File: src/rtl/ddr_rd_pkg.sv
// Shared types and AXI constants for the DDR frame read controller.
package ddr_rd_pkg;

  typedef enum logic [2:0] {
    S_IDLE,
    S_CHECK,
    S_ADDR,
    S_DATA,
    S_SETTLE
  } state_e;

  localparam logic [2:0] ARSIZE_32B   = 3'b101;
  localparam logic [1:0] ARBURST_INCR = 2'b01;
  localparam logic [1:0] RRESP_OKAY   = 2'b00;

endpackage

File: src/rtl/ddr_rd_burst_ctrl.sv
// AXI4 read master fetching a frame from DDR in fixed bursts into a FIFO.
module ddr_rd_burst_ctrl
  import ddr_rd_pkg::*;
#(
  parameter int ADDR_WIDTH  = 28,
  parameter int DATA_WIDTH  = 256,
  parameter int BURST_LEN   = 16,
  parameter int FRAME_BEATS = 115200,
  parameter int FIFO_DEPTH  = 512,
  parameter int LEVEL_WIDTH = 10
) (
  input  logic                   clk,
  input  logic                   rst_n,
  input  logic                   frame_start,
  input  logic [ADDR_WIDTH-1:0]  frame_base,
  output logic                   m_arvalid,
  input  logic                   m_arready,
  output logic [ADDR_WIDTH-1:0]  m_araddr,
  output logic [7:0]             m_arlen,
  output logic [2:0]             m_arsize,
  output logic [1:0]             m_arburst,
  input  logic                   m_rvalid,
  output logic                   m_rready,
  input  logic [DATA_WIDTH-1:0]  m_rdata,
  input  logic                   m_rlast,
  input  logic [1:0]             m_rresp,
  output logic                   fifo_wr_en,
  output logic [DATA_WIDTH-1:0]  fifo_wr_data,
  input  logic [LEVEL_WIDTH-1:0] fifo_wr_water_level,
  input  logic                   fifo_wr_full,
  output logic                   busy,
  output logic                   rd_err
);

  localparam int CW = $clog2(FRAME_BEATS + 1);
  localparam int BW = $clog2(BURST_LEN) + 1;

  localparam logic [CW-1:0] FRAME_CNT = CW'(FRAME_BEATS);
  localparam logic [CW-1:0] BURST_CNT = CW'(BURST_LEN);
  localparam logic [BW-1:0] BLEN      = BW'(BURST_LEN);
  localparam logic [BW-1:0] BLEN_M1   = BW'(BURST_LEN - 1);
  localparam logic [LEVEL_WIDTH-1:0] LVL_MAX =
    LEVEL_WIDTH'(FIFO_DEPTH - BURST_LEN);
  localparam logic [ADDR_WIDTH-1:0] ALIGN_MASK = ~ADDR_WIDTH'(511);

  state_e state_q, state_d;

  logic [ADDR_WIDTH-1:0] base_q, base_d;
  logic [ADDR_WIDTH-1:0] pend_base_q, pend_base_d;
  logic                  pend_q, pend_d;
  logic [CW-1:0]         cnt_q, cnt_d;
  logic [BW-1:0]         bb_q, bb_d;
  logic                  wr_en_q, wr_en_d;
  logic [DATA_WIDTH-1:0] wr_data_q, wr_data_d;
  logic                  err_q, err_d;

  logic [ADDR_WIDTH-1:0] start_base;
  logic [CW-1:0]         cnt_inc;
  logic                  beat;
  logic                  in_burst;
  logic                  err_set;
  logic                  hold_restart;

  assign start_base = frame_base & ALIGN_MASK;
  assign cnt_inc    = cnt_q + BURST_CNT;
  assign beat       = m_rvalid && (state_q == S_DATA);
  assign in_burst   = bb_q < BLEN;

  assign hold_restart = frame_start &&
    ((state_q == S_ADDR) || (state_q == S_DATA));

  // bb_q counts beats already taken in this burst
  assign err_set =
    (beat && (m_rresp != RRESP_OKAY)) ||
    (beat && m_rlast && (bb_q < BLEN_M1)) ||
    (beat && !m_rlast && (bb_q == BLEN_M1)) ||
    (wr_en_q && fifo_wr_full);

  always_comb begin
    state_d     = state_q;
    base_d      = base_q;
    pend_d      = pend_q;
    pend_base_d = pend_base_q;
    cnt_d       = cnt_q;
    bb_d        = bb_q;
    wr_en_d     = beat && in_burst;
    wr_data_d   = beat ? m_rdata : wr_data_q;
    err_d       = (err_q && !frame_start) || err_set;

    if (hold_restart) begin
      pend_d      = 1'b1;
      pend_base_d = start_base;
    end

    unique case (state_q)
      S_IDLE: begin
        if (frame_start) begin
          base_d  = start_base;
          cnt_d   = '0;
          state_d = S_CHECK;
        end
      end
      S_CHECK: begin
        if (frame_start) begin
          base_d = start_base;
          cnt_d  = '0;
        end else if (fifo_wr_water_level <= LVL_MAX) begin
          state_d = S_ADDR;
        end
      end
      S_ADDR: begin
        if (m_arready) begin
          bb_d    = '0;
          state_d = S_DATA;
        end
      end
      S_DATA: begin
        if (beat) begin
          if (in_burst) bb_d = bb_q + BW'(1);
          if (m_rlast) state_d = S_SETTLE;
        end
      end
      S_SETTLE: begin
        pend_d = 1'b0;
        if (frame_start || pend_q) begin
          base_d  = frame_start ? start_base : pend_base_q;
          cnt_d   = '0;
          state_d = S_CHECK;
        end else begin
          cnt_d   = cnt_inc;
          state_d = (cnt_inc == FRAME_CNT) ? S_IDLE : S_CHECK;
        end
      end
      default: state_d = S_IDLE;
    endcase
  end

  always_ff @(posedge clk or negedge rst_n) begin
    if (!rst_n) begin
      state_q     <= S_IDLE;
      base_q      <= '0;
      pend_base_q <= '0;
      pend_q      <= 1'b0;
      cnt_q       <= '0;
      bb_q        <= '0;
      wr_en_q     <= 1'b0;
      wr_data_q   <= '0;
      err_q       <= 1'b0;
    end else begin
      state_q     <= state_d;
      base_q      <= base_d;
      pend_base_q <= pend_base_d;
      pend_q      <= pend_d;
      cnt_q       <= cnt_d;
      bb_q        <= bb_d;
      wr_en_q     <= wr_en_d;
      wr_data_q   <= wr_data_d;
      err_q       <= err_d;
    end
  end

  assign m_arvalid    = (state_q == S_ADDR);
  assign m_araddr     = base_q + (ADDR_WIDTH'(cnt_q) << 5);
  assign m_arlen      = 8'(BURST_LEN - 1);
  assign m_arsize     = ARSIZE_32B;
  assign m_arburst    = ARBURST_INCR;
  assign m_rready     = (state_q == S_DATA);
  assign fifo_wr_en   = wr_en_q;
  assign fifo_wr_data = wr_data_q;
  assign busy         = (state_q != S_IDLE);
  assign rd_err       = err_q;

endmodule
File: config.mk
export PLATFORM = asap7
export DESIGN_NAME = ddr_rd_burst_ctrl
export DESIGN_NICKNAME = d
export VERILOG_FILES = /design/src/rtl/ddr_rd_pkg.sv /design/src/rtl/ddr_rd_burst_ctrl.sv
export SDC_FILE = /design/constraint.sdc
export NUM_CORES = 1
export LEC_CHECK = 0
export ABC_AREA = 1
export BUFFER_PORTS_ARGS = -buffer_cell BUFx2_ASAP7_75t_R
export CELL_PAD_IN_SITES_DETAIL_PLACEMENT = 1
export CELL_PAD_IN_SITES_GLOBAL_PLACEMENT = 2
export CORE_ASPECT_RATIO = 1.1
export CORE_MARGIN = 1
export CORE_UTILIZATION = 35
export CORNER = BC
export CTS_CLUSTER_DIAMETER = 8
export DETAILED_ROUTE_END_ITERATION = 16
export PLACE_DENSITY = 0.86
export SETUP_SLACK_MARGIN = 2.0
export SLEW_MARGIN = 5
export SYNTH_ARGS = -nofsm -noshare
export SYNTH_HDL_FRONTEND = slang
export SYNTH_SLANG_ARGS = --single-unit
File: constraint.sdc
# times in ps, capacitances in fF
create_clock -name clk -period 400 [get_ports clk]
set_input_delay 20 -clock clk [delete_from_list [all_inputs] [get_ports clk]]
set_output_delay 20 -clock clk [all_outputs]
set_load 3 [all_outputs]
File: asap7_excerpts/config.mk
# Excerpt of asap7/config.mk
# A value set with ?= is a default, which the design's own settings replace.
export DONT_USE_CELLS          = *x1p*_ASAP7* *xp*_ASAP7*
export DONT_USE_CELLS          += SDF* ICG*
export IO_PLACER_H             ?= M4
export IO_PLACER_V             ?= M5
export MIN_ROUTING_LAYER       ?= M2
export MIN_CLK_ROUTING_LAYER   ?= M4
export MAX_ROUTING_LAYER       ?= M7
File: asap7_excerpts/tech.lef
# Excerpt of asap7/lef/asap7_tech_1x_201209.lef
LAYER M1
  TYPE ROUTING ;
  DIRECTION VERTICAL ;
  PITCH 0.036 ;
  WIDTH 0.018 ;
END M1
LAYER M2
  TYPE ROUTING ;
  DIRECTION HORIZONTAL ;
  WIDTH 0.018 ;
  PITCH 0.045 0.036 ;
END M2
LAYER M3
  TYPE ROUTING ;
  DIRECTION VERTICAL ;
  PITCH 0.036 ;
  WIDTH 0.018 ;
END M3
LAYER M4
  TYPE ROUTING ;
  DIRECTION HORIZONTAL ;
  PITCH 0.048 ;
  WIDTH 0.024 ;
END M4
LAYER M5
  TYPE ROUTING ;
  DIRECTION VERTICAL ;
  PITCH 0.048 ;
  WIDTH 0.024 ;
END M5
LAYER M6
  TYPE ROUTING ;
  DIRECTION HORIZONTAL ;
  PITCH 0.064 ;
  WIDTH 0.032 ;
END M6
LAYER M7
  TYPE ROUTING ;
  DIRECTION VERTICAL ;
  PITCH 0.064 ;
  WIDTH 0.032 ;
  TYPE ROUTING ;
  DIRECTION VERTICAL ;
END M7
# Excerpt of asap7/lef/asap7sc7p5t_28_R_1x_220121a.lef
SITE asap7sc7p5t
  CLASS CORE ;
  SIZE 0.054 BY 0.270 ;
END asap7sc7p5t
File: asap7_excerpts/setRC.tcl
# Excerpt of asap7/setRC.tcl
# kohm/um and fF/um, for estimates until the routed wires are extracted.
set_layer_rc -layer M2 -resistance 4.62311E-02 -capacitance 1.84542E-01
set_layer_rc -layer M3 -resistance 3.63251E-02 -capacitance 1.53955E-01
set_layer_rc -layer M4 -resistance 2.03083E-02 -capacitance 1.89434E-01
set_layer_rc -layer M5 -resistance 1.93005E-02 -capacitance 1.71593E-01
set_layer_rc -layer M6 -resistance 1.18619E-02 -capacitance 1.76146E-01
set_layer_rc -layer M7 -resistance 1.25311E-02 -capacitance 1.47030E-01
set_wire_rc -signal -resistance 3.23151E-02 -capacitance 1.73323E-01
set_wire_rc -clock -resistance 5.13971E-02 -capacitance 1.44549E-01
File: asap7_excerpts/cells.lib
/* Parts of the Liberty data used for synthesis and timing (excerpt, values as in the source). It
   holds, for a selection of cell families, the type with the most instances after synthesis (run
   1). Some cells of the worst setup path after synthesis (run 1) are included. Delay tables are
   given for some arcs of that path. Of an arc's conditions, only those that set its delay on the
   path are kept. Further tables are examples, with their first few index points only. All files
   have the units and conditions of the first. Other cells, attributes and tables are omitted. */
/* asap7/lib/NLDM/asap7sc7p5t_AO_RVT_FF_nldm_211120.lib.gz */
library (asap7sc7p5t_AO_RVT_FF_nldm_211120) {
  delay_model : table_lookup;
  capacitive_load_unit (1,ff);
  leakage_power_unit : "1pW";
  time_unit : "1ps";
  voltage_unit : "1V";
  nom_temperature : 0;
  nom_voltage : 0.77;
  operating_conditions (PVT_0P77V_0C) {
    process : 1;
    temperature : 0;
    voltage : 0.77;
  }
  power_lut_template (power_template_7x7_x1) {
    variable_1 : input_transition_time;
    variable_2 : total_output_net_capacitance;
  }
  cell (AO21x1_ASAP7_75t_R) {
    area : 0.08748;
    leakage_power () {
      value : 82.0151;
    }
    pin (Y) {
      direction : output;
      function : "(A1 * A2) + (B)";
      internal_power () {
        related_pin : "B";
        when : "(!A1 * !A2)";
        rise_power (power_template_7x7_x1) {
          index_1 ("5, 10, 20");
          index_2 ("0.72, 1.44");
          values ( \
            "0.124563, 0.130423", \
            "0.118582, 0.123404", \
            "0.11508, 0.119451" \
          );
        }
      }
    }
    pin (A1) {
      direction : input;
      capacitance : 0.620008;
    }
    pin (A2) {
      direction : input;
      capacitance : 0.634173;
    }
    pin (B) {
      direction : input;
      capacitance : 0.634463;
    }
  }
}
/* asap7/lib/NLDM/asap7sc7p5t_INVBUF_RVT_FF_nldm_220122.lib.gz */
library (asap7sc7p5t_INVBUF_RVT_FF_nldm_211120) {
  cell (BUFx2_ASAP7_75t_R) {
    area : 0.0729;
    leakage_power () {
      value : 86.9786;
    }
    pin (Y) {
      direction : output;
      function : "A";
    }
    pin (A) {
      direction : input;
      capacitance : 0.577042;
    }
  }
  cell (INVx1_ASAP7_75t_R) {
    area : 0.04374;
    leakage_power () {
      value : 32.6162;
    }
    pin (Y) {
      direction : output;
      function : "!A";
    }
    pin (A) {
      direction : input;
      capacitance : 0.683716;
    }
  }
}
/* asap7/lib/NLDM/asap7sc7p5t_SIMPLE_RVT_FF_nldm_211120.lib.gz */
library (asap7sc7p5t_SIMPLE_RVT_FF_nldm_250407) {
  lu_table_template (delay_template_7x7) {
    variable_1 : input_net_transition;
    variable_2 : total_output_net_capacitance;
  }
  cell (AND2x2_ASAP7_75t_R) {
    area : 0.08748;
    pin (Y) {
      direction : output;
      function : "(A * B)";
      timing () {
        related_pin : "A";
        timing_sense : positive_unate;
        timing_type : combinational;
        cell_rise (delay_template_7x7) {
          index_1 ("5, 10, 20, 40, 80, 160, 320");
          index_2 ("1.44, 2.88, 5.76, 11.52, 23.04, 46.08, 92.16");
          values ( \
            "14.6598, 17.17, 21.5001, 29.4075, 44.7369, 75.1888, 135.979", \
            "15.6383, 18.1461, 22.4705, 30.3905, 45.7243, 76.1816, 136.974", \
            "17.3846, 19.9057, 24.2429, 32.1739, 47.51, 77.9639, 138.773", \
            "19.8962, 22.4671, 26.8813, 34.9042, 50.2666, 80.7151, 141.524", \
            "23.2849, 25.939, 30.4172, 38.4643, 53.8928, 84.4278, 145.21", \
            "27.1954, 30.0272, 34.6335, 42.7842, 58.2199, 88.7112, 149.591", \
            "30.6448, 33.8535, 38.8418, 47.1981, 62.8445, 93.355, 154.276" \
          );
        }
      }
    }
    pin (A) {
      direction : input;
      capacitance : 0.565527;
    }
    pin (B) {
      direction : input;
      capacitance : 0.577011;
    }
  }
  cell (AND3x1_ASAP7_75t_R) {
    area : 0.08748;
    cell_leakage_power : 64.4823;
    leakage_power () {
      value : 64.4823;
    }
    pin (Y) {
      direction : output;
      function : "(A * B * C)";
    }
    pin (A) {
      direction : input;
      capacitance : 0.653322;
    }
    pin (B) {
      direction : input;
      capacitance : 0.612447;
    }
    pin (C) {
      direction : input;
      capacitance : 0.645417;
    }
  }
  cell (XNOR2x2_ASAP7_75t_R) {
    area : 0.16038;
    pin (Y) {
      direction : output;
      function : "(A * B) + (!A * !B)";
      timing () {
        related_pin : "A";
        timing_sense : negative_unate;
        timing_type : combinational;
        when : "!B";
        cell_fall (delay_template_7x7) {
          index_1 ("5, 10, 20, 40, 80, 160, 320");
          index_2 ("1.44, 2.88, 5.76, 11.52, 23.04, 46.08, 92.16");
          values ( \
            "24.3923, 26.9705, 31.2209, 38.5951, 52.3085, 79.1739, 132.686", \
            "25.8455, 28.4222, 32.6686, 40.0431, 53.757, 80.6334, 134.165", \
            "28.2334, 30.7988, 35.0457, 42.4132, 56.1296, 83.0013, 136.508", \
            "31.4746, 34.0404, 38.2794, 45.6578, 59.3704, 86.2208, 139.728", \
            "35.9253, 38.4857, 42.7374, 50.1081, 63.826, 90.6592, 144.152", \
            "41.8263, 44.3964, 48.6466, 56.0365, 69.7574, 96.5921, 150.071", \
            "49.7777, 52.2602, 56.5202, 63.9578, 77.6851, 104.574, 158.075" \
          );
        }
      }
    }
    pin (A) {
      direction : input;
      capacitance : 1.08224;
    }
    pin (B) {
      direction : input;
      capacitance : 1.01434;
    }
  }
}
/* asap7/lib/NLDM/asap7sc7p5t_SEQ_RVT_FF_nldm_220123.lib */
library (asap7sc7p5t_SEQ_RVT_FF_nldm_220123) {
  lu_table_template (delay_template_7x7) {
    variable_1 : input_net_transition;
    variable_2 : total_output_net_capacitance;
  }
  power_lut_template (passive_power_template_7x1) {
    variable_1 : input_transition_time;
  }
  cell (DFFASRHQNx1_ASAP7_75t_R) {
    area : 0.37908;
    leakage_power () {
      value : 190.671;
    }
    pin (QN) {
      direction : output;
      function : "IQN";
      timing () {
        related_pin : "CLK";
        timing_sense : non_unate;
        timing_type : rising_edge;
        cell_rise (delay_template_7x7) {
          index_1 ("5, 10, 20, 40, 80, 160, 320");
          index_2 ("0.72, 1.44, 2.88, 5.76, 11.52, 23.04, 46.08");
          values ( \
            "36.9439, 40.4758, 46.3054, 55.9834, 72.4464, 103.23, 163.707", \
            "38.459, 42.001, 47.8334, 57.5094, 74.0094, 104.727, 165.441", \
            "41.1668, 44.7092, 50.5411, 60.2201, 76.7139, 107.432, 168.159", \
            "45.1073, 48.6359, 54.4694, 64.1477, 80.6348, 111.372, 172.001", \
            "50.24, 53.786, 59.6159, 69.2883, 85.7843, 116.456, 177.253", \
            "56.9003, 60.432, 66.263, 75.9417, 92.3965, 123.158, 183.723", \
            "64.9872, 68.507, 74.3301, 83.9773, 100.474, 131.281, 191.669" \
          );
        }
      }
    }
    pin (CLK) {
      direction : input;
      capacitance : 0.503152;
      internal_power () {
        when : "(!D * !RESETN * !SETN * !QN)";
        rise_power (passive_power_template_7x1) {
          index_1 ("5, 10, 20");
          values ( \
            "0.3345, 0.32966, 0.324972" \
          );
        }
      }
    }
    pin (D) {
      direction : input;
      capacitance : 0.623429;
    }
    pin (RESETN) {
      direction : input;
      capacitance : 0.802909;
    }
    pin (SETN) {
      direction : input;
      capacitance : 1.16446;
    }
    ff (IQN,IQNN) {
      clear : "!SETN";
      clocked_on : "CLK";
      next_state : "!D";
      preset : "!RESETN";
    }
  }
}
Word-level counts from Yosys, hierarchy flattened
Cells that the tools add are included.
- bits in registers: 331
- input port bits: 303
- logic and storage cells: 81
- output and inout bits: 302
- mux-type cells: 22
- magnitude comparators: 3
- equal/unequal tests: 15
- $add $sub $neg: 3
- reductions and logical operators: 29
- operators with widths (operator ; count):
    2-to-1 mux 28 bit ; 3
    case mux 28 bit (2 select lines) ; 1
    2-to-1 mux 17 bit ; 2
    case mux 17 bit (2 select lines) ; 1
    adder 28 x 22 -> 28 bit ; 1
    2-to-1 mux 3 bit ; 6
    adder 17 x 5 -> 17 bit, second input constant ; 1
    equality test 17 bit, second input constant ; 1
    2-to-1 mux 5 bit ; 3
    case mux 3 bit (5 select lines) ; 1
    <= comparator 10 x 9 -> 1 bit, second input constant ; 1
    logical AND 1 bit ; 10
    != test 2 x 1 -> 1 bit, second input constant ; 5
    case mux 5 bit (2 select lines) ; 1
    != test 2 bit, second input constant ; 4
    nonzero test 2 bit ; 4
    equality test 3 x 2 -> 1 bit, second input constant ; 2
    logical OR 1 bit ; 6
    AND reduction 6 bit ; 1
    adder 5 x 1 -> 5 bit, second input constant ; 1
    equality test 5 x 4 -> 1 bit, second input constant ; 1
    < comparator 5 x 4 -> 1 bit, second input constant ; 1
    < comparator 5 bit, second input constant ; 1
    2-to-1 mux 1 bit ; 4
    other kinds (9) ; 10

Longest topological paths before layout
Gate-level depths: netlist (run 1).
- depth in word-level cells: 8
- depth in mapped cells: 10

Least setup slack after synthesis (run 1)
OpenSTA, ideal clock, no wires.
- path kind: register to output
- start point: register cnt_q[16]
- end point: output m_araddr[25]
- path buffers: 0
- required time: 380.0 ps
- setup slack: 195.0 ps
- cell stages (with the launch flop): 9
- data arrival time: 185.0 ps
- path through: DFFASRHQNx1 -> XNOR2x2 -> NOR2x1 -> NAND2x1 -> INVx1 -> AND2x2 -> OAI21x1 -> AOI21x1 -> XOR2x2
- cells in the longest elaborated chain, start to end: 1
- ends and longest elaborated chain (element ; RTL line ; RTL):
    start, declared ; ddr_rd_burst_ctrl.sv:51 ; logic [CW-1:0] cnt_q, cnt_d;
    start signal, assigned ; ddr_rd_burst_ctrl.sv:154 ; cnt_q <= cnt_d;
    adder 28 x 22 -> 28 bit ; ddr_rd_burst_ctrl.sv:163 ; assign m_araddr = base_q + (ADDR_WIDTH'(cnt_q) << 5);
    end, declared ; ddr_rd_burst_ctrl.sv:18 ; output logic [ADDR_WIDTH-1:0] m_araddr,
No other way between the ends.

Final worst setup path (run 1)
- start point: register state_q[0]
- end point: output m_rready
- cells in the longest elaborated chain, start to end: 1
- ends and longest elaborated chain (element ; RTL line ; RTL):
    start, declared ; ddr_rd_burst_ctrl.sv:46 ; state_e state_q, state_d;
    start signal, assigned ; ddr_rd_burst_ctrl.sv:150 ; state_q <= state_d;
    equality test 3 x 2 -> 1 bit ; ddr_rd_burst_ctrl.sv:167 ; assign m_rready = (state_q == S_DATA);
    end, declared ; ddr_rd_burst_ctrl.sv:23 ; output logic m_rready,
No other way between the ends.

Cells and area after synthesis (run 1), for the excerpt's cell types
- cells by type (library cell ; count ; area (µm²)):
    DFFASRHQNx1 ; 318 ; 120.547
    INVx1 ; 302 ; 13.209
    AO21x1 ; 300 ; 26.244
    AND3x1 ; 264 ; 23.095
    BUFx2 ; 90 ; 6.561
    AND2x2 ; 22 ; 1.925
    XNOR2x2 ; 5 ; 0.802
    other types (35) ; 323 ; 34.540
    total ; 1624 ; 226.923

Slew, load and delay along the worst setup path after synthesis (run 1)
OpenSTA, ideal clock, no wires.
- path kind: register to output
- clock arrival at the launching flip-flop: 0.0 ps
- arcs (library cell ; arc ; edges ; input slew (ps) ; fanout ; load (fF) ; cell delay (ps) ; output arrival (ps)):
    DFFASRHQNx1 ; CLK->QN ; rise->rise ; 0.0 ; 6 ; 5.50 ; 53.6 ; 53.6
    XNOR2x2 ; A->Y ; rise->fall ; 42.4 ; 2 ; 2.16 ; 33.0 ; 86.6
    NOR2x1 ; A->Y ; fall->rise ; 11.0 ; 2 ; 2.30 ; 12.5 ; 99.2
    NAND2x1 ; B->Y ; rise->fall ; 18.3 ; 1 ; 0.68 ; 7.2 ; 106.3
    INVx1 ; A->Y ; fall->rise ; 9.0 ; 2 ; 1.79 ; 9.4 ; 115.7
    AND2x2 ; A->Y ; rise->rise ; 13.0 ; 1 ; 1.38 ; 16.1 ; 131.8
    OAI21x1 ; B->Y ; rise->fall ; 8.3 ; 2 ; 1.74 ; 9.5 ; 141.3
    AOI21x1 ; A2->Y ; fall->rise ; 14.1 ; 2 ; 1.97 ; 12.9 ; 154.2
    XOR2x2 ; A->Y ; rise->rise ; 22.0 ; 1 ; 3.00 ; 30.8 ; 185.0
- data arrival time: 185.0 ps
- required time: 380.0 ps
- setup slack: 195.0 ps

==> results of run 1 <==
==> flip-flops by register name, indices dropped and copies added, names as in the netlist <==
register and flops:
base_q 19, bb_q 5, cnt_q 13, fifo_wr_data 256, fifo_wr_en 1, pend_base_q 19, pend_q 1, rd_err 1
state_q 3
==> layer usage <==
metal  up-vias  part of all wire (%)  GRT usage (%)
M7           -                     0              0
M6           0                 0.020              0
M5           6                   6.2           5.54
M4         454                    13           6.39
M3        2181                    52           26.4
M2       13300                    29           24.2
M1        8628                     -              -
==> critical path: cells and delay by family (launching register included) <==
family	cells	cell delay (ps)
simple gates	1	48
buf+inv	3	105
flops	1	59
==> power breakdown <==
part / switching [mW] / internal, mW / leakage [nW]
registers: 0.301 / 1.90 / 35.8
logic: 2.16 / 1.95 / 141
clock network: 0.613 / 0.753 / 12.0
total: 3.07 / 4.61 / 189
==> final timing paths <==
| check | slack [ps] | startpoint | cells after the start | end |
|---|---|---|---|---|
| worst min-delay path | 1 | m_rdata[134] | 6 | fifo_wr_data[134] |
| max in group asynchronous | 264 | rst_n | 7 | base_q[15] |
| worst min register to register | 44 | bb_q[1] | 1 | bb_q[1] |
| worst max-delay path | 77 | state_q[0] | 4 | m_rready |
| worst max register to register | 85 | state_q[0] | 6 | fifo_wr_data[164] |
| min in group asynchronous | 10 | rst_n | 6 | rd_err |
==> synth_stat cells, drive strengths merged <==
| cell type | instances |
|---|---|
| AND2 | 26 |
| AND3 | 264 |
| AND4 | 1 |
| AND5 | 1 |
| AO21 | 311 |
| AO22 | 2 |
| AO32 | 8 |
| AOI21 | 17 |
| AOI211 | 1 |
| AOI22 | 3 |
| BUF | 127 |
| DFFASRHQN | 318 |
| FA | 1 |
| INV | 307 |
| MAJ | 2 |
| NAND2 | 59 |
| NAND3 | 4 |
| NOR2 | 88 |
| NOR3 | 3 |
| OA21 | 25 |
| OA22 | 1 |
| OAI21 | 16 |
| OAI22 | 1 |
| OR2 | 3 |
| OR3 | 1 |
| OR4 | 1 |
| TIEHI | 1 |
| TIELO | 1 |
| XNOR2 | 7 |
| XOR2 | 24 |
==> cells by family after synthesis <==
group           after synthesis  synth area share [%]
compound gates              385                  15.8
xor+xnor                     31                  2.22
fa+ha+maj                     3                 0.206
buf+inv                     434                  10.6
flops                       318                  53.1
other cells                   2                0.0386
simple gates                451                  18.0
==> per-stage QoR <==
stage / hold WS (ps) / power [mW]
2_1_floorplan: 3.10 / 4.44
3_3_place_gp: 22.0 / 5.25
3_5_place_dp: 23.2 / 5.28
4_1_cts: -40.1 / 7.08
5_1_grt: -1.48 / 7.86
6_report: 1.24 / 7.68
==> timing repair <==
action | in CTS | in global routing
setup endpoints to repair | 0 | 0
endpoints found under the hold margin | 402 | 190
setup buffers | 0 | 0
hold buffers | 539 | 538
==> area by class of cell <==
class | count | share of cell area, %
Tie cell | 340 | 3.98
Clock inverter | 21 | 1.15
Sequential cell | 318 | 32.2
Multi-Input combinational cell | 870 | 22.0
Tap cell | 196 | 1.53
Timing Repair Buffer | 1672 | 32.8
Clock buffer | 33 | 2.62
Inverter | 307 | 3.62
==> metrics.md, run 1 <==
| Metric | Value |
|---|---|
| Fill cells | `5098` |
| Synth area leader | `DFFASRHQNx1` |
| Fin crit share | `80.6%` |
| Wirelength per Cell | `2.72 microns` |
| Setup Crit Path Kind | `reg2out` |
| Critical path data arrival time | `303 ps` |
| Via Count | `24600` |
| Mapped Cells | `1624` |
| WL M3 | `5280 microns` |
| Die area | `754 sq um` |
| Area Overhead vs Synth | `64.8%` |
| Peak Freq | `3100 MHz` |
| Critical Path RT | `380 ps` |
| Commonest non-fill, non-tap cell in the layout | `BUFx2` |
| Vias in the first global route | `20900` |
| Fin cells | `3757` |
| Pre-CTS WS | `138 ps` |
| Synthesis Warnings | `1` |
| Pins Over Slew Limit | `0` |
| Setup Viol. Count Final | `0` |
| Least-Margin Pin Slew | `297 ps` |
| Crit path largest cell delay | `59 ps` |
| Clk sinks | `318` |
| CTS tree | `done` |
| Avg Inst Size Synth | `0.140 sq um` |
| GRT overflow | `0` |
| Core ar. | `642 sq um` |
| Top post-synthesis cells by area | `DFFASRHQNx1 (53%), AO21x1 (12%), AND3x1 (10%)` |
| NumNets Final | `3842` |
| Number of remaining DRC errors | `0` |
| Die height | `28.7 microns` |
| RSZ-0062 raised after global routing | `false` |
| Clk root buf | `BUFx8` |
| Critical path cell sequence | `INVx2, AND3x4, BUFx3, BUFx2` |
| Ports | `605` |
| Min-Delay Path Class | `in2reg` |
| Critical Path End Type | `output port` |
| Register bit total from synthesis | `318` |
| Initial Util | `35.4%` |
| HPWL after DPL | `5130 microns` |
| Dpl cells | `2626` |
| Min Tclk post-route | `323 ps` |
| LEAKAGE | `189 nW` |
| Remaining antenna violation count | `0` |
| Syn Std Cell Area | `227 sq um` |
| Final wirelength | `10200 microns` |
| Post-layout util | `58.3%` |
| Maximum vdd drop | `0.00584 V` |
| Area of the multi-input gates | `82.4 sq um` |
| # diodes | `0` |
| FF/Latch Area | `121 sq um` |
| Gpl congestion | `0.583` |
| Post-synth top area share | `53.1%` |
| First-pass GRT wire length | `12100 microns` |
| Initial drt markers | `721` |
| Sequential element share of the synthesized area | `53.1%` |
| Vias/cell | `6.54` |
| Rows | `98` |
| Max-cap violation count | `0` |
| Clock latency on the worst-skew pair | `75 ps` |
| Cell area after layout | `374 sq um` |
| Clk slew on worst S/H paths | `13 ps` |
| Most frequent cells in the layout | `BUFx2 (1647), TIEHIx1 (325), DFFASRHQNx1 (318)` |
| Power density cells | `20500 nW/um^2` |
| Total track usage | `12.7%` |
| Crit path launch type | `flop` |
| Share of post-route cells with drive strength above 1 | `51.6%` |
| Num CTS Buffers | `29` |
| Placed Instance Area | `281 sq um` |
| Post-synthesis cell type count | `42` |
| Total negative slack | `0 ps` |
| Buffers on Ports | `573` |
| Router iterations before antenna repair | `4` |
| Slew HR | `7.15%` |
| Largest net degree at the start of global routing | `92` |
| Slowest CP cell | `DFFASRHQNx1` |
| Clock Skews | `6.82 ps` |
| Count of final hold-check violations | `0` |
| Die extent in x | `26.3 microns` |
| Clock buffer depth | `3` |
| Wire length on M4 | `1370 microns` |
| H-tree Lvls | `1` |
| CP Max Fanout | `52` |
| Setup WS post-layout | `77.4 ps` |
| DRT M2 WL | `2920 microns` |
| Run status | `completed` |
Power figures use the tool's default switching activity.
==> run 2, diff against run 1 <==
Settings changed: CORE_UTILIZATION 35 to 29, PLACE_DENSITY 0.86 to 0.76.
Clock period 400 ps to 295 ps, I/O delays scaled along.
==> metrics.md, run 2 (synthesis gave the netlist of run 1 again) <==
| Metric | Value |
|---|---|
| Run status | `completed` |
| Critical Path End Type | `output port` |
| Largest net degree at the start of global routing | `97 (+5.4%)` |
| Clk root buf | `BUFx8` |
| Num CTS Buffers | `29 (unchanged)` |
| Die extent in x | `28.7 microns (+9.1%)` |
| Fin crit share | `99.5%` |
| # diodes | `0 (unchanged)` |
| Max reg flops | `256 (unchanged)` |
| CTS tree | `done` |
| Remaining antenna violation count | `0 (unchanged)` |
| Ports | `605 (unchanged)` |
| Total track usage | `10.4% (-2.3 points)` |
| WP buf/inv | `1 (-2)` |
| HPWL after DPL | `5300 microns (+3.4%)` |
| NumNets Final | `3947 (+2.7%)` |
| Initial drt markers | `499 (-31%)` |
| First-pass GRT wire length | `11800 microns (-2.4%)` |
| Crit path launch type | `flop` |
| Final Power | `10.5 mW (+37%)` |
| Gpl congestion | `0.576 (-1.3%)` |
| Power density cells | `27300 nW/um^2 (+33%)` |
| Pre-CTS WS | `63.2 ps (-75.0 ps)` |
| Worst path top cell family by delay | `simple AND/OR/NAND/NOR gates` |
| Final wirelength | `9190 microns (-10%)` |
| WHS | `1.36 ps (+0.119 ps)` |
| Critical Path RT | `280 ps (-100 ps)` |
| Vias/cell | `6.03 (-7.8%)` |
| Dpl cells | `2706 (+3.0%)` |
| Die area | `898 sq um (+19%)` |
| DRT M2 WL | `2810 microns (-3.9%)` |
| Slowest CP cell | `DFFASRHQNx1` |
| Share of post-route cells with drive strength above 1 | `53.1% (+1.5 points)` |
| Core ar. | `776 sq um (+21%)` |
| RSZ-0062 raised after global routing | `true` |
| FF/Latch Area | `121 sq um (unchanged)` |
| Area of the multi-input gates | `82.7 sq um (+0.28%)` |
| Maximum vdd drop | `0.00964 V (+65%)` |
| Critical path data arrival time | `279 ps (-24 ps)` |
| Clock latency on the worst-skew pair | `75 ps (about the same)` |
| Clk slew on worst S/H paths | `12 ps (about the same)` |
| Peak Freq | `3410 MHz` |
| Buffers on Ports | `573 (unchanged)` |
| Slew HR | `8.02% (+0.87 points)` |
| Via Count | `23700 (-3.4%)` |
| WL M3 | `4750 microns (-10%)` |
| Min Tclk post-route | `294 ps` |
| Crit path largest cell delay | `56 ps (-3 ps)` |
| Clock Skews | `7.59 ps (+0.772 ps)` |
| Clock buffer depth | `3 (unchanged)` |
| Die height | `31.3 microns (+9.2%)` |
| Fin cells | `3936 (+4.8%)` |
| Clk sinks | `318 (unchanged)` |
| Fill cells | `5816 (+14%)` |
| CP Max Fanout | `4 (-92%)` |
| Setup Viol. Count Final | `0 (unchanged)` |
| Total negative slack | `0 ps (unchanged)` |
| Cell area after layout | `386 sq um (+3.2%)` |
| Vias in the first global route | `21000 (+0.10%)` |
| Router iterations before antenna repair | `4 (unchanged)` |
| Initial Util | `29.2% (-6.1 points)` |
| LEAKAGE | `199 nW (+5.0%)` |
| Number of remaining DRC errors | `0 (unchanged)` |
| Most common cell on crit path | `NOR2x1` |
| H-tree Lvls | `1 (unchanged)` |
| GRT overflow | `0 (unchanged)` |
| Min-Delay Path Class | `in2reg` |
| Most frequent cells in the layout | `BUFx2 (1698), TIEHIx1 (325), DFFASRHQNx1 (318)` |
| Pins Over Slew Limit | `0 (unchanged)` |
| Wirelength per Cell | `2.34 microns (-14%)` |
| Commonest non-fill, non-tap cell in the layout | `BUFx2` |
| Wire length on M4 | `1050 microns (-23%)` |
| Post-layout util | `49.7% (-8.6 points)` |
| Rows | `108 (+10%)` |
| Setup WS post-layout | `1.35 ps (-76.1 ps)` |
| Setup Crit Path Kind | `reg2out` |
| Max-cap violation count | `0 (unchanged)` |
| Placed Instance Area | `285 sq um (+1.2%)` |
| Least-Margin Pin Slew | `294 ps (-2.77 ps)` |
| Count of final hold-check violations | `0 (unchanged)` |
| Area Overhead vs Synth | `70.0%` |
| Critical path cell sequence | `XOR2x2, NAND2x1, NOR2x1, NAND2x1, NOR2x1, OAI21x1, NOR2x1, XNOR2x1, BUFx3` |
run 2: worst reg2reg max path, stage by stage (launching register included):
cell and delay (ps):
DFFASRHQNx1 50, INVx2 14, AND3x4 31, BUFx6f 28, AND3x1 96, BUFx2 16, AO21x1 12, BUFx2 13
run 2: cell type report:
type	instances	share of cell area, %
Timing Repair Buffer	1777	34.3
Sequential cell	318	31.2
Multi-Input combinational cell	870	21.4
Tie cell	340	3.86
Inverter	307	3.51
Clock buffer	35	2.58
Tap cell	271	2.05
Clock inverter	18	1.02
run 2: layer usage:
metal  global-route usage, %  share of wire (%)
M7                         0                  0
M6                         0                  0
M5                      4.50                6.3
M4                      6.05                 11
M3                      21.2                 52
M2                      19.4                 31
run 2: what timing repair did:
item | 4_1_cts | 5_1_grt
endpoints found under the setup margin | 12 | 11
setup buffers | 24 | 14
hold buffers | 559 | 580
pin swaps | 9 | 15
hold endpoints to repair | 454 | 185
run 2: final timing paths:
path / startpoint / to / slack, ps / depth (start not counted)
max in group asynchronous: rst_n / fifo_wr_data[138] / 158 / 7
max: base_q[16] / m_araddr[27] / 1 / 9
min: frame_base[14] / pend_base_q[14] / 1 / 6
min in group asynchronous: rst_n / fifo_wr_data[147] / 5 / 6
min reg2reg: bb_q[1] / bb_q[1] / 45 / 1
max reg2reg: state_q[0] / fifo_wr_data[172] / 21 / 7
run 2: power breakdown:
| group | leakage (nW) | internal (mW) | switching (mW) | total [mW] |
|---|---|---|---|---|
| registers | 35.8 | 2.58 | 0.331 | 2.91 |
| logic | 151 | 2.88 | 2.92 | 5.80 |
| clock network | 11.8 | 1.02 | 0.795 | 1.81 |
| total | 199 | 6.48 | 4.04 | 10.5 |
==> run 3, diff against run 2 <==
Settings changed: CORE_ASPECT_RATIO 1.1 to 0.9.
==> metrics.md, run 3 (synthesis gave the netlist of run 1 again) <==
| Metric | Value |
|---|---|
| Run status | `completed` |
| Clk root buf | `BUFx8` |
| RR Startpoint | `state_q[0]` |
| Fin crit share | `99.2% (-0.30 points)` |
| Rows | `97 (-10%)` |
| Placed Instance Area | `283 sq um (-0.42%)` |
| Final wirelength | `9180 microns (-0.16%)` |
| LEAKAGE | `197 nW (-0.70%)` |
| Power density cells | `27300 nW/um^2 (+0.17%)` |
| Via Count | `23900 (+0.64%)` |
| Worst hold start | `m_rdata[107]` |
| Busiest grt layer | `M3` |
| WHS | `2.09 ps (+0.730 ps)` |
| Slew HR | `36.6% (+29 points)` |
| Setup WS post-layout | `2.25 ps (+0.899 ps)` |
| Commonest non-fill, non-tap cell in the layout | `BUFx2` |
| Vias/cell | `6.12 (+1.5%)` |
| Fill cells | `5740 (-1.3%)` |
| GRT overflow | `0 (unchanged)` |
| Critical path data arrival time | `278 ps (about the same)` |
| M4 usage | `5.85% (-0.20 points)` |
| M3 Track Usage GR | `20.9% (-0.38 points)` |
| CP Max Fanout | `3 (-1)` |
| Count of final hold-check violations | `0 (unchanged)` |
| H-tree Lvls | `1 (unchanged)` |
| Core ar. | `771 sq um (-0.71%)` |
| Dpl cells | `2675 (-1.1%)` |
| Share of post-route cells with drive strength above 1 | `53.1% (about the same)` |
| First-pass GRT wire length | `11900 microns (+1.1%)` |
| Final Power | `10.5 mW (-0.37%)` |
| NumNets Final | `3943 (-0.10%)` |
| Max reg flops | `256 (unchanged)` |
| Initial Util | `29.4% (+0.21 points)` |
| Max-cap violation count | `0 (unchanged)` |
| Post-layout util | `49.8% (+0.086 points)` |
| M2 Use GR | `19.8% (+0.46 points)` |
| Cell area after layout | `384 sq um (-0.54%)` |
| Clock buffer depth | `3 (unchanged)` |
| HPWL after DPL | `5190 microns (-2.1%)` |
| Wirelength per Cell | `2.35 microns (+0.66%)` |
| Crit path launch type | `flop` |
| Min-Delay Path Class | `in2reg` |
| Most frequent cells in the layout | `BUFx2 (1701), TIEHIx1 (325), DFFASRHQNx1 (318)` |
| Least-Margin Pin Slew | `203 ps (-91.3 ps)` |
| Pins Over Slew Limit | `0 (unchanged)` |
| Setup Viol. Count Final | `0 (unchanged)` |
| Die extent in x | `31.5 microns (+9.8%)` |
| FF/Latch Area | `121 sq um (unchanged)` |
| Clock latency on the worst-skew pair | `76 ps (about the same)` |
| Critical Path RT | `280 ps (about the same)` |
| Clock Skews | `6.82 ps (-0.769 ps)` |
| Area of the multi-input gates | `82.6 sq um (about the same)` |
| Die area | `899 sq um (about the same)` |
| CTS tree | `done` |
| Largest net degree at the start of global routing | `106 (+9.3%)` |
| Clk slew on worst S/H paths | `17 ps (+4 ps)` |
| Worst Setup SP | `base_q[12]` |
| Gpl congestion | `0.575 (about the same)` |
| Min Tclk post-route | `293 ps (-0.899 ps)` |
| RSZ-0062 raised after global routing | `true` |
| Initial drt markers | `419 (-16%)` |
| Worst Setup EP | `m_araddr[27]` |
| Pre-CTS WS | `62.2 ps (-0.984 ps)` |
| Critical Path End Type | `output port` |
| Vias in the first global route | `20700 (-1.1%)` |
| Reg2Reg Depth | `7 (unchanged)` |
| Total negative slack | `0 ps (unchanged)` |
| Setup Crit Path Kind | `reg2out` |
| Area Overhead vs Synth | `69.1%` |
| Worst r2r dst | `fifo_wr_data[51]` |
| Ports | `605 (unchanged)` |
| Reg2reg setup slack | `8 ps (-13 ps)` |
| Peak Freq | `3420 MHz (+0.31%)` |
| Fin cells | `3904 (-0.81%)` |
| Maximum vdd drop | `0.00705 V (-27%)` |
| Clk sinks | `318 (unchanged)` |
| Number of remaining DRC errors | `0 (unchanged)` |
| Router iterations before antenna repair | `4 (unchanged)` |
| Num CTS Buffers | `29 (unchanged)` |
| Die height | `28.5 microns (-8.9%)` |
| Remaining antenna violation count | `0 (unchanged)` |
| Total track usage | `10.4% (about the same)` |
| # diodes | `0 (unchanged)` |
| Buffers on Ports | `573 (unchanged)` |
[run 3: changes by cell type in the layout (fill, tap and decap cells not counted), moves of 2 or more]
cell          delta
BUFx2            +3
BUFx6f           -9
CKINVDCx10       -2
CKINVDCx5p33     +2
CKINVDCx6p67     -2
INVx4            +3
[run 3: repair_timing]
| item | CTS | global route |
|---|---|---|
| endpoints found under the setup margin | 13 | 29 |
| gates resized for setup | 8 | 16 |
| hold endpoints to repair | 629 | 191 |
| pin swaps | 9 | 9 |
| hold buffers | 555 | 585 |
| setup buffers | 31 | 5 |
[run 3: cell type report]
| cell class | instances | share of cell area (%) |
|---|---|---|
| clock buffer | 34 | 2.58 |
| clock inverter | 19 | 0.889 |
| inverter | 307 | 3.53 |
| multi-input combinational | 870 | 21.5 |
| sequential | 318 | 31.4 |
| tap | 243 | 1.85 |
| tie | 340 | 3.88 |
| timing repair buffer | 1773 | 34.3 |
[run 3: worst min-delay path by stage]
stage | end | slack, ps | cells past startpoint
5_1_grt | fifo_wr_data[0] | 0.9 | 7
3_3_place_gp | cnt_q[10] | 17 | 1
2_1_floorplan | base_q[10] | -2 | 0
6_report | fifo_wr_data[107] | 2 | 7
3_5_place_dp | cnt_q[10] | 16 | 1
4_1_cts | fifo_wr_data[45] | -46 | 3
[run 3: metal layers]
layer | vias up | wire [microns]
M7 | - | 0
M2 | 13000 | 2780
M3 | 1620 | 4780
M5 | 10 | 538
M4 | 468 | 1070
M6 | 0 | 8
M1 | 8829 | -
[run 3: power breakdown]
| part | switching [mW] | total (mW) | leakage, nW | internal, mW |
|---|---|---|---|---|
| Clock | 0.779 | 1.79 | 11.6 | 1.01 |
| Sequential | 0.343 | 2.93 | 35.8 | 2.58 |
| Combinational | 2.90 | 5.77 | 150 | 2.87 |
[run 3: worst max-delay path, stage by stage (launching register included)]
cell and delay (ps):
DFFASRHQNx1 52, NOR2x1 16, BUFx3 16, MAJx2 21
AOI21x1 15, NOR2x1 17, OAI21x1 16, NOR2x1 13
XNOR2x1 17, BUFx3 16
